--- src/rtl/rst_seq_pkg.sv ---
`default_nettype none
// ============================================================================
//  Module   : rst_seq_pkg
//  Brief    : Shared types and elaboration helpers for the reset sequencer.
//  Revision : 1.0  initial release
// ============================================================================
package rst_seq_pkg;

    // Sequencer phases: initial hold, inter-domain steps, all released
    typedef enum logic [1:0] {
        HOLD = 2'd0,
        STEP = 2'd1,
        DONE = 2'd2
    } rst_seq_state_e;

    function automatic int rst_seq_max(input int a, input int b);
        return (a > b) ? a : b;
    endfunction

    // Timer must be able to hold the larger of the two schedule lengths
    function automatic int rst_seq_cnt_w(input int hold, input int step);
        return $clog2(rst_seq_max(hold, step) + 1);
    endfunction

    // Domain index width, never narrower than one bit
    function automatic int rst_seq_idx_w(input int n);
        return (n > 1) ? $clog2(n) : 1;
    endfunction

    function automatic bit rst_seq_params_ok(input int n, input int hold, input int step);
        return (n >= 1) && (hold >= 1) && (step >= 1);
    endfunction

endpackage
`default_nettype wire

--- src/rtl/rst_seq_timer.sv ---
`default_nettype none
// ============================================================================
//  Module   : rst_seq_timer
//  Brief    : Saturating up-counter with synchronous clear and a terminal-count
//             flag raised when the count equals the supplied limit.
//  Revision : 1.0  initial release
// ============================================================================
module rst_seq_timer #(
    parameter int CNT_W = 4
) (
    input  logic             clk,
    input  logic             RST,
    input  logic             clr_i,
    input  logic             en_i,
    input  logic [CNT_W-1:0] limit_i,
    output logic             tc_o
);

    logic [CNT_W-1:0] cnt_q;
    logic [CNT_W-1:0] cnt_d;

    // Terminal count: the release is due on the edge that sees this high
    assign tc_o = (cnt_q == limit_i);

    // Next count: clear wins, otherwise advance and stop at the limit
    always_comb begin
        cnt_d = cnt_q;
        if (clr_i) begin
            cnt_d = '0;
        end else if (en_i && !tc_o) begin
            cnt_d = cnt_q + CNT_W'(1);
        end
    end

    // Counter register, cleared asynchronously with the incoming reset
    always_ff @(posedge clk or negedge RST) begin
        if (!RST) begin
            cnt_q <= '0;
        end else begin
            cnt_q <= cnt_d;
        end
    end

endmodule
`default_nettype wire

--- src/rtl/rst_sequencer.sv ---
`default_nettype none
// ============================================================================
//  Module   : rst_sequencer
//  Brief    : Releases NUM_OUTS active-low reset domains one at a time in a
//             fixed order on a HOLD/STEP cycle schedule, flags Ready when all
//             are out of reset, and restarts on a software reset request.
//  Revision : 1.0  initial release
// ============================================================================
module rst_sequencer
    import rst_seq_pkg::*;
#(
    parameter int NUM_OUTS    = 4,
    parameter int HOLD_CYCLES = 16,
    parameter int STEP_CYCLES = 8
) (
    input  logic                clk,
    input  logic                RST,
    input  logic                SW_RST_REQ,
    output logic [NUM_OUTS-1:0] Seq_RST,
    output logic                Ready
);

    localparam int  CNT_W     = rst_seq_cnt_w(HOLD_CYCLES, STEP_CYCLES);
    localparam int  IDX_W     = rst_seq_idx_w(NUM_OUTS);
    localparam bit  PARAMS_OK = rst_seq_params_ok(NUM_OUTS, HOLD_CYCLES, STEP_CYCLES);

    localparam logic [IDX_W-1:0] LAST_IDX   = IDX_W'(NUM_OUTS - 1);
    localparam logic [CNT_W-1:0] HOLD_LIMIT = CNT_W'(HOLD_CYCLES - 1);
    localparam logic [CNT_W-1:0] STEP_LIMIT = CNT_W'(STEP_CYCLES - 1);

    if (!PARAMS_OK) begin : g_param_check
        $error("rst_sequencer: NUM_OUTS, HOLD_CYCLES and STEP_CYCLES must all be >= 1");
    end

    rst_seq_state_e      state_q;
    logic [IDX_W-1:0]    index_q;
    logic [NUM_OUTS-1:0] seq_rst_q;
    logic                ready_q;

    logic                w_tc;
    logic                w_release;
    logic                w_timer_clr;
    logic                w_timer_en;
    logic [CNT_W-1:0]    w_limit;

    // A release is due whenever the timer reaches the current phase length
    assign w_release   = w_tc && (state_q != DONE);
    // The timer restarts after every release and on every software request
    assign w_timer_clr = SW_RST_REQ || w_release;
    assign w_timer_en  = (state_q != DONE);
    assign w_limit     = (state_q == HOLD) ? HOLD_LIMIT : STEP_LIMIT;

    rst_seq_timer #(
        .CNT_W (CNT_W)
    ) u_timer (
        .clk     (clk),
        .RST     (RST),
        .clr_i   (w_timer_clr),
        .en_i    (w_timer_en),
        .limit_i (w_limit),
        .tc_o    (w_tc)
    );

    // Sequencer FSM: software request restarts from HOLD, releases set one
    // bit at a time in index order so the outputs stay thermometer-coded
    always_ff @(posedge clk or negedge RST) begin
        if (!RST) begin
            state_q   <= HOLD;
            index_q   <= '0;
            seq_rst_q <= '0;
            ready_q   <= 1'b0;
        end else if (SW_RST_REQ) begin
            state_q   <= HOLD;
            index_q   <= '0;
            seq_rst_q <= '0;
            ready_q   <= 1'b0;
        end else begin
            case (state_q)
                HOLD, STEP: begin
                    if (w_tc) begin
                        seq_rst_q[index_q] <= 1'b1;
                        if (index_q == LAST_IDX) begin
                            state_q <= DONE;
                        end else begin
                            index_q <= index_q + IDX_W'(1);
                            state_q <= STEP;
                        end
                    end
                end
                DONE: begin
                    ready_q <= 1'b1;
                end
                default: begin
                    state_q <= HOLD;
                end
            endcase
        end
    end

    assign Seq_RST = seq_rst_q;
    assign Ready   = ready_q;

endmodule
`default_nettype wire

--- config.mk ---
export PLATFORM = ihp-sg13g2
export DESIGN_NAME = rst_sequencer
export DESIGN_NICKNAME = d
export VERILOG_FILES = /design/src/rtl/rst_seq_pkg.sv /design/src/rtl/rst_seq_timer.sv /design/src/rtl/rst_sequencer.sv
export SDC_FILE = /design/constraint.sdc
export NUM_CORES = 1
export LEC_CHECK = 0
export BUFFER_PORTS_ARGS = -buffer_cell sg13g2_buf_1
export CAP_MARGIN = 20
export CORE_AREA = 18 18 81 84
export CTS_BUF_LIST = sg13g2_buf_8 sg13g2_buf_16
export CTS_CLUSTER_DIAMETER = 30
export CTS_CLUSTER_SIZE = 5
export DETAILED_ROUTE_END_ITERATION = 12
export DIE_AREA = 0 0 99 102
export PLACE_DENSITY_LB_ADDON = 0.12
export RECOVER_POWER = 50
export SYNTH_ARGS = -nofsm -noshare
export SYNTH_HDL_FRONTEND = slang
export SYNTH_SLANG_ARGS = --single-unit
--- constraint.sdc ---
create_clock -name clk -period 2.73 [get_ports clk]
set_clock_uncertainty 0.1 [all_clocks]
set_input_delay 0.546 -clock clk [delete_from_list [all_inputs] [get_ports clk]]
set_output_delay 0.546 -clock clk [all_outputs]
set_load 0.02 [all_outputs]
==> results of run 1 <==
cell type report:
type                    count  area (um2)
clock buffers               3        70.8
fillers                   270        2700
inverters                   8        43.5
multi-input cells          48         448
repair buffers              9        65.3
flip-flops and latches     14         686
stage by stage:
| step | setup WS [ps] | utilization, % | area, um2 |
|---|---|---|---|
| 2_1_floorplan | 1770 | - | 1200 |
| 3_3_place_gp | 1450 | 31.3 | 1250 |
| 3_5_place_dp | 1470 | 31.3 | 1250 |
| 4_1_cts | 1590 | 33.0 | 1320 |
| 5_1_grt | 1340 | 32.8 | 1310 |
| 6_report | 1450 | 32.8 | 1310 |
per-layer routing:
metal,share of wire (%),vias to the layer above,global-route usage (%)
Metal2,54,221,6.96
Metal5,0,-,0
Metal4,0.44,0,0
Metal1,-,273,-
Metal3,46,2,4.87
registers in the layout (all words and copies together) (netlist names):
signal	flops
Ready	1
u_timer.cnt_q	5
index_q	2
Seq_RST	4
state_q	2
logic make-up (layout without fill, tap and decap cells):
kind of cell    after synthesis  after routing  share of synthesized area [%]
simple gates                 30             30                           23.2
compound gates               15             15                           11.5
flops                        14             14                           57.4
buf+inv                       9             20                           4.25
xor+xnor                      3              3                           3.64
path summary, 6_finish.rpt:
kind / start / end / slack, ps
max: state_q[0] / Seq_RST[3] / 1450
min: Seq_RST[0] / Seq_RST[0] / 180
max reg2reg: state_q[0] / Seq_RST[3] / 1450
min reg2reg: Seq_RST[0] / Seq_RST[0] / 180
max in group asynchronous: RST / state_q[0] / 1610
min in group asynchronous: RST / Seq_RST[3] / 650
layout by cell type (no fill, tap or decap):
cell type  count
nand4_1        1
xor2_1         1
dfrbpq_1      14
nand3_1        3
xnor2_1        2
or2_1          2
nand2_2        1
a21oi_1       11
nand2_1        3
a22oi_1        1
nor4_1         1
nor2b_1        2
and3_1         1
nand2b_1       3
o21ai_1        3
inv_1          8
nor3_1         4
nand2b_2       1
buf_1          9
nor2_1         8
buf_8          3
worst register-to-register path: cells and delay by family, from the launching register on:
kind | cells | stage delay [ps]
AND/OR/NAND/NOR | 2 | 570
XOR/XNOR | 1 | 100
flip-flops | 1 | 260
AO/OA/AOI/OAI | 1 | 110
report_power, final:
part / internal (mW) / switching (mW) / total, mW
clock: 0.0810 / 0.0436 / 0.125
sequential: 0.284 / 0.00441 / 0.288
combinational: 0.00596 / 0.00822 / 0.0142
==> flow_metrics.tcl, run 1 <==
set metrics [dict create \
    die_h_um 102 \
    yosysSeqAreaShare_pct 57.4 \
    dp.cells 79 \
    cts_tree "built" \
    cp_cell_sequence "xnor2_1 > nor4_1 > nand3_1 > a21oi_1" \
    drt_iter0_drc 30 \
    critPathKind "flop to flop" \
    fin_cells 82 \
    num_vias 496 \
    vdd_ir_drop_max_mv 2.79 \
    rows 17 \
    synth_cell_types 20 \
    start_util_pct 29.8 \
    crit_path_max_fanout 8 \
    clock-root-buffer "buf_8" \
    finalPower_mw 0.427 \
    start_kind "flop" \
    clk_latency_ps 130 \
    cts_resized 0 \
    routed-wl-metal3_um 831 \
    setup_viol 0 \
    wl_um 1820 \
    drv_slew 0 \
    grt_max_degree 9 \
    syn_nets 74 \
    postCtsSetupBuffers 0 \
    clkTransAtPathRegs_ps 30 \
    hp-class "flop to flop" \
    dp_hpwl_um 1420 \
    htree_levels 1 \
    route.detailed.drc 0 \
    cts_sinks 14 \
    synthesis.instances 71 \
    syn_area_per_cell_um2 16.8 \
    grt_usage_pct 2.91 \
    rsz0062_at_grt "no" \
    grt_pass1_vias 518 \
    worstMarginPinSlew_ps 447 \
    cts_hold_buf 0 \
    synth_largest_area_cell "dfrbpq_1" \
    area_growth_pct 9.86 \
    setup_tns_ps 0 \
    worstPathArrival_ps 1170 \
    p_leak_nw 172 \
    grt_first_pass_wirelength_um 3120 \
    cts_buffers 3 \
    cp.depth 4 \
    drv_fanout 0 \
    synth_warnings 1 \
    synthTopCellsByArea "dfrbpq_1, a21oi_1, nor2_1" \
    hold_ws_ps 181 \
    relSlewSlack_pct 82.2 \
    final.period_utilization_pct 46.8 \
    netlist.area_leader.share_pct 57.4 \
    grt_overflow 0 \
    synth.most_common_cell "dfrbpq_1" \
    final_antenna_net_count 0 \
    wl_metal2_um 980 \
    ff2ff_path_depth 4 \
    antenna_found_initial 0 \
    fp.dieW_um 99 \
    status "finished, final reports clean" \
    maxCapViolCount 0 \
    dieArea_mm2 0.0101 \
    p_per_area_mw_per_mm2 325 \
    fp.coreArea_mm2 0.00401 \
    crit_buf_inv 0 \
    routedWlPerCell_um 22.2 \
    yosys_register_bits 14 \
    drive_gt1_share_pct 6.10 \
    viasPerCell 6.05 \
    min_period_ps 1280 \
    hold_viol 0 \
    routed-wl-metal4_um 8 \
    gp_congestion 0.455 \
    synth_area_mm2 0.00120 \
    synth_flop_cell "dfrbpq_1" \
    slowest_delay_ps 360 \
    port_buffers 7 \
    cp_top_family "simple AND/OR/NAND/NOR gates" \
    worstSetupEndpointType "flop" \
    nNetsFinal 87 \
    pin_count 8 \
    clockBufferDepth 2 \
    first_pass_iters 3 \
    fmax_mhz 783 \
    nWellTaps 0 \
    diodes 0 \
    crit_required_ps 2630 \
    cp_slowest_cell "nor4_1" \
    synth_common_cells "dfrbpq_1, a21oi_1, inv_1, nor2_1, nor3_1" \
    hold_depth 2 \
]
No activity file was read; power rests on OpenSTA's default activity.
==> inputs of run 2 (changes only) <==
- clock period: 2.73 -> 1.2 ns (I/O delays scaled with it)
==> run 2 against run 1 <==
  * Critical path depth rose by 1
  * Largest cell class unchanged
  * Sequential cell count did not move
  * Maximum frequency rose by 24%
==> flow_metrics.tcl, run 2 (synthesis results as in run 1) <==
set metrics [dict create \
    htree_levels 1 \
    worstMarginPinSlew_ps 222 \
    worstSetupEndpointType "flop" \
    final.period_utilization_pct 85.8 \
    gp_congestion 0.456 \
    crit_path_max_fanout 6 \
    worstPathArrival_ps 940 \
    fp.dieW_um 99 \
    grt_usage_pct 2.89 \
    hold_viol 0 \
    nWellTaps 0 \
    p_per_area_mw_per_mm2 710 \
    cts_tree "built" \
    fmax_mhz 971 \
    dp_hpwl_um 1390 \
    p_sw_mw 0.138 \
    drv_slew 0 \
    mostFrequentLayoutCells "buf_1, dfrbpq_1, a21oi_1" \
    first_pass_iters 4 \
    grtUsagemetal2_pct 6.86 \
    clkTransAtPathRegs_ps 30 \
    viasPerCell 5.60 \
    antenna_found_initial 0 \
    clock-root-buffer "buf_8" \
    setup_tns_ps 0 \
    clkPwrFrac_pct 29.7 \
    finalPower_mw 0.983 \
    final_antenna_net_count 0 \
    relSlewSlack_pct 91.2 \
    drive_gt1_share_pct 7.78 \
    largest_reg_flops 5 \
    nNetsFinal 95 \
    drt_iter0_drc 36 \
    port_buffers 7 \
    drv_fanout 0 \
    slowest_delay_ps 200 \
    switching_share_pct 14.0 \
    num-fill-cells 267 \
    area_growth_pct 15.8 \
    clk_latency_ps 130 \
    p_leak_nw 167 \
    routedWlPerCell_um 20.3 \
    start_kind "flop" \
    cts_sinks 14 \
    cp_slowest_cell "dfrbpq_1" \
    grt_max_degree 9 \
    postCtsSetupBuffers 0 \
    setup_viol 0 \
    grt_pass1_vias 546 \
    dieArea_mm2 0.0101 \
    clockBufferDepth 2 \
    start_util_pct 29.8 \
    seq_power_share_pct 66.3 \
    cts_buffers 3 \
    rows 17 \
    layout_commonest_cell "buf_1" \
    num_vias 504 \
    gr-usage-metal3_pct 4.87 \
    min_period_ps 1030 \
    p_comb_share_pct 3.9 \
    die_h_um 102 \
    cp_cell_sequence "nand2b_2 > nor4_2 > buf_2 > nand3_1 > a21oi_1" \
    maxCapViolCount 0 \
    crit_required_ps 1110 \
    hp-class "flop to flop" \
    cts_resized 0 \
    status "finished, final reports clean" \
    rsz0062_at_grt "no" \
    grt_use_metal4_pct 0 \
    critPathKind "flop to flop" \
    vdd_ir_drop_max_mv 2.67 \
    diodes 0 \
    cell_internal_pwr_mw 0.846 \
    grt_first_pass_wirelength_um 3170 \
    cts_hold_buf 0 \
    route.detailed.drc 0 \
    top_register "u_timer.cnt_q" \
    fp.coreArea_mm2 0.00401 \
    grt.busiest_layer "Metal2" \
    wl_um 1830 \
    grt_overflow 0 \
    pin_count 8 \
]
==> run 2: final timing paths <==
kind,from,end,slack [ps],depth (start not counted)
setup / recovery,u_timer.cnt_q[4],state_q[1],170,5
hold / removal,Seq_RST[0],Seq_RST[0],180,2
setup reg to reg,u_timer.cnt_q[4],state_q[1],170,5
hold reg to reg,Seq_RST[0],Seq_RST[0],180,2
max in group asynchronous,RST,index_q[0],540,2
min in group asynchronous,RST,u_timer.cnt_q[0],390,2
==> run 2: cell type report <==
| type | instances | area, um2 | share of cell area, % |
|---|---|---|---|
| multi-input combinational | 48 | 459 | 33.2 |
| timing repair buffer | 17 | 125 | 9.04 |
| sequential | 14 | 686 | 49.5 |
| clock buffer | 3 | 70.8 | 5.11 |
| inverter | 8 | 43.5 | 3.15 |
==> run 2: stage by stage <==
step / utilization [%] / cells / hold slack [ps] / instance area, um2 / setup slack, ps
3_3_place_gp: 32.0 / 83 / 176 / 1280 / 96.9
6_report: 34.5 / 90 / 179 / 1380 / 171
2_1_floorplan: - / 71 / 192 / 1200 / 241
3_5_place_dp: 32.0 / 83 / 175 / 1280 / 81.1
5_1_grt: 34.5 / 90 / 201 / 1380 / 74.5
4_1_cts: 33.8 / 86 / 182 / 1350 / 72.8
==> run 2: critical path: cells and delay by family (launching register included) <==
kind / cells / cell delay, ps
buffers and inverters: 1 / 120
flip-flops: 1 / 200
AND/OR/NAND/NOR: 3 / 400
AO/OA/AOI/OAI: 1 / 90
==> run 2: power groups by stage <==
stage	registers, mW	clock network, mW	logic [mW]
2_1_floorplan	0.659	0	0.0208
3_3_place_gp	0.658	0	0.0397
3_5_place_dp	0.658	0	0.0389
4_1_cts	0.652	0.299	0.0393
5_1_grt	0.653	0.313	0.0441
6_report	0.652	0.292	0.0387
==> run 2: routing by layer <==
layer	vias up	share of wire, %	wire length, um
Metal5	-	0	0
Metal4	0	0.55	10
Metal3	2	49	897
Metal2	216	50	922
Metal1	286	-	-
==> inputs of run 3 (changes only) <==
- CTS_BUF_LIST: sg13g2_buf_8 sg13g2_buf_16 -> unset
- GPL_TIMING_DRIVEN: unset -> 1
==> run 3 against run 2 <==
  * Sequential power is 1% lower
  * Highest routed layer unchanged
  * Clock-buffer cell count stayed put
  * Via count is 1.4% higher
  * Sequential share of layout area is 1.6 points higher
  * Sequential cell count stayed put
  * Combinational power hardly changed
==> flow_metrics.tcl, run 3 (synthesis results as in run 1) <==
set metrics [dict create \
    status "finished, final reports clean" \
    cts_hold_buf 0 \
    start_kind "flop" \
    nWellTaps 0 \
    hold_viol 0 \
    dieArea_mm2 0.0101 \
    fmax_mhz 945 \
    min_period_ps 1060 \
    hold_depth 2 \
    clk_latency_ps 170 \
    clkTransAtPathRegs_ps 80 \
    multi_input_area_um2 459 \
    final.period_utilization_pct 88.2 \
    drv_slew 0 \
    final_antenna_net_count 0 \
    num_vias 511 \
    grt_overflow 0 \
    fin_ws_ps 142 \
    start_util_pct 29.8 \
    cts_sinks 14 \
    fp.coreArea_mm2 0.00401 \
    vdd_ir_drop_max_mv 2.63 \
    rsz0062_at_grt "no" \
    relSlewSlack_pct 91.2 \
    layout_commonest_cell "buf_1" \
    rows 17 \
    route.detailed.drc 0 \
    critPathKind "flop to flop" \
    worstSetupEndpointType "flop" \
    die_h_um 102 \
    crit_path_max_fanout 6 \
    cts_buffers 3 \
    drt_iter0_drc 28 \
    drv_fanout 0 \
    p_leak_nw 168 \
    maxCapViolCount 0 \
    setup_tns_ps 0 \
    crit_required_ps 1160 \
    fp.dieW_um 99 \
    hp-class "primary input to flop" \
    mostFrequentLayoutCells "buf_1, dfrbpq_1, a21oi_1" \
    port_buffers 7 \
    worstPathArrival_ps 1020 \
    cts_tree "built" \
    routedWlPerCell_um 20.2 \
    ff2ff_path_depth 5 \
    cts_resized 0 \
    clockBufferDepth 2 \
    first_pass_iters 4 \
    viasPerCell 5.68 \
    hold_ws_ps 180 \
    grt_pass1_vias 542 \
    grt_first_pass_wirelength_um 3100 \
    dp_hpwl_um 1390 \
    dp.cells 83 \
    drive_gt1_share_pct 7.78 \
    nNetsFinal 95 \
    grt_usage_pct 2.84 \
    pre_cts_slack_ps 81.1 \
    gp_congestion 0.456 \
    worstMarginPinSlew_ps 220 \
    clock-root-buffer "buf_2" \
    pin_count 8 \
    diodes 0 \
    largest_reg_flops 5 \
    num-fill-cells 271 \
    antenna_found_initial 0 \
    top_register "u_timer.cnt_q" \
    htree_levels 1 \
    area_growth_pct 12.1 \
    setup_viol 0 \
    grt_max_degree 9 \
    seqCellArea_um2 686 \
    wl_um 1810 \
    fin_cells 90 \
    p_per_area_mw_per_mm2 615 \
]
[run 3: cell types whose count changed in the layout (fill, tap and decap cells not counted)]
cell,change
buf_8,-3
buf_2,+3
[run 3: cell type report]
class,instances,share of cell area [%]
multi-input combinational,48,34.2
clock buffer,3,2.03
timing repair buffer,17,9.34
inverter,8,3.25
sequential,14,51.2
[run 3: worst max-delay path, cell delays in order (launching register included)]
cell      delay [ps]
dfrbpq_1         220
nand2b_2         140
nor4_2           140
buf_2            130
nand3_1          130
a21oi_1           90
[run 3: where the power goes]
group | switching, mW | internal, mW | total, mW
clock | 0.0918 | 0.0505 | 0.142
sequential | 0.00660 | 0.637 | 0.644
combinational | 0.0230 | 0.0155 | 0.0386
[run 3: final timing paths]
| check | from | slack, ps | to |
|---|---|---|---|
| max | u_timer.cnt_q[4] | 140 | state_q[1] |
| min | SW_RST_REQ | 180 | index_q[1] |
| max reg2reg | u_timer.cnt_q[4] | 140 | state_q[1] |
| min reg2reg | Seq_RST[2] | 190 | Seq_RST[2] |
| max in group asynchronous | RST | 600 | index_q[0] |
| min in group asynchronous | RST | 340 | u_timer.cnt_q[0] |
[run 3: metal layers]
layer,GRT usage [%],vias up,routed length (um)
Metal1,-,286,-
Metal4,0,0,3
Metal5,0,-,0
Metal3,4.91,2,905
Metal2,6.58,223,906
[run 3: through the flow]
| stage | area, um2 | power [mW] | util, % |
|---|---|---|---|
| floorplan | 1200 | 0.680 | - |
| global placement | 1280 | 0.698 | 32.0 |
| detailed placement | 1280 | 0.697 | 32.0 |
| CTS | 1310 | 0.831 | 32.7 |
| global route | 1340 | 0.847 | 33.4 |
| finish | 1340 | 0.825 | 33.4 |
[run 3: repair_timing]
item | in CTS | in global routing
endpoints found under the setup margin | 0 | 4
endpoints found under the hold margin | 0 | 0
setup buffers | 0 | 4
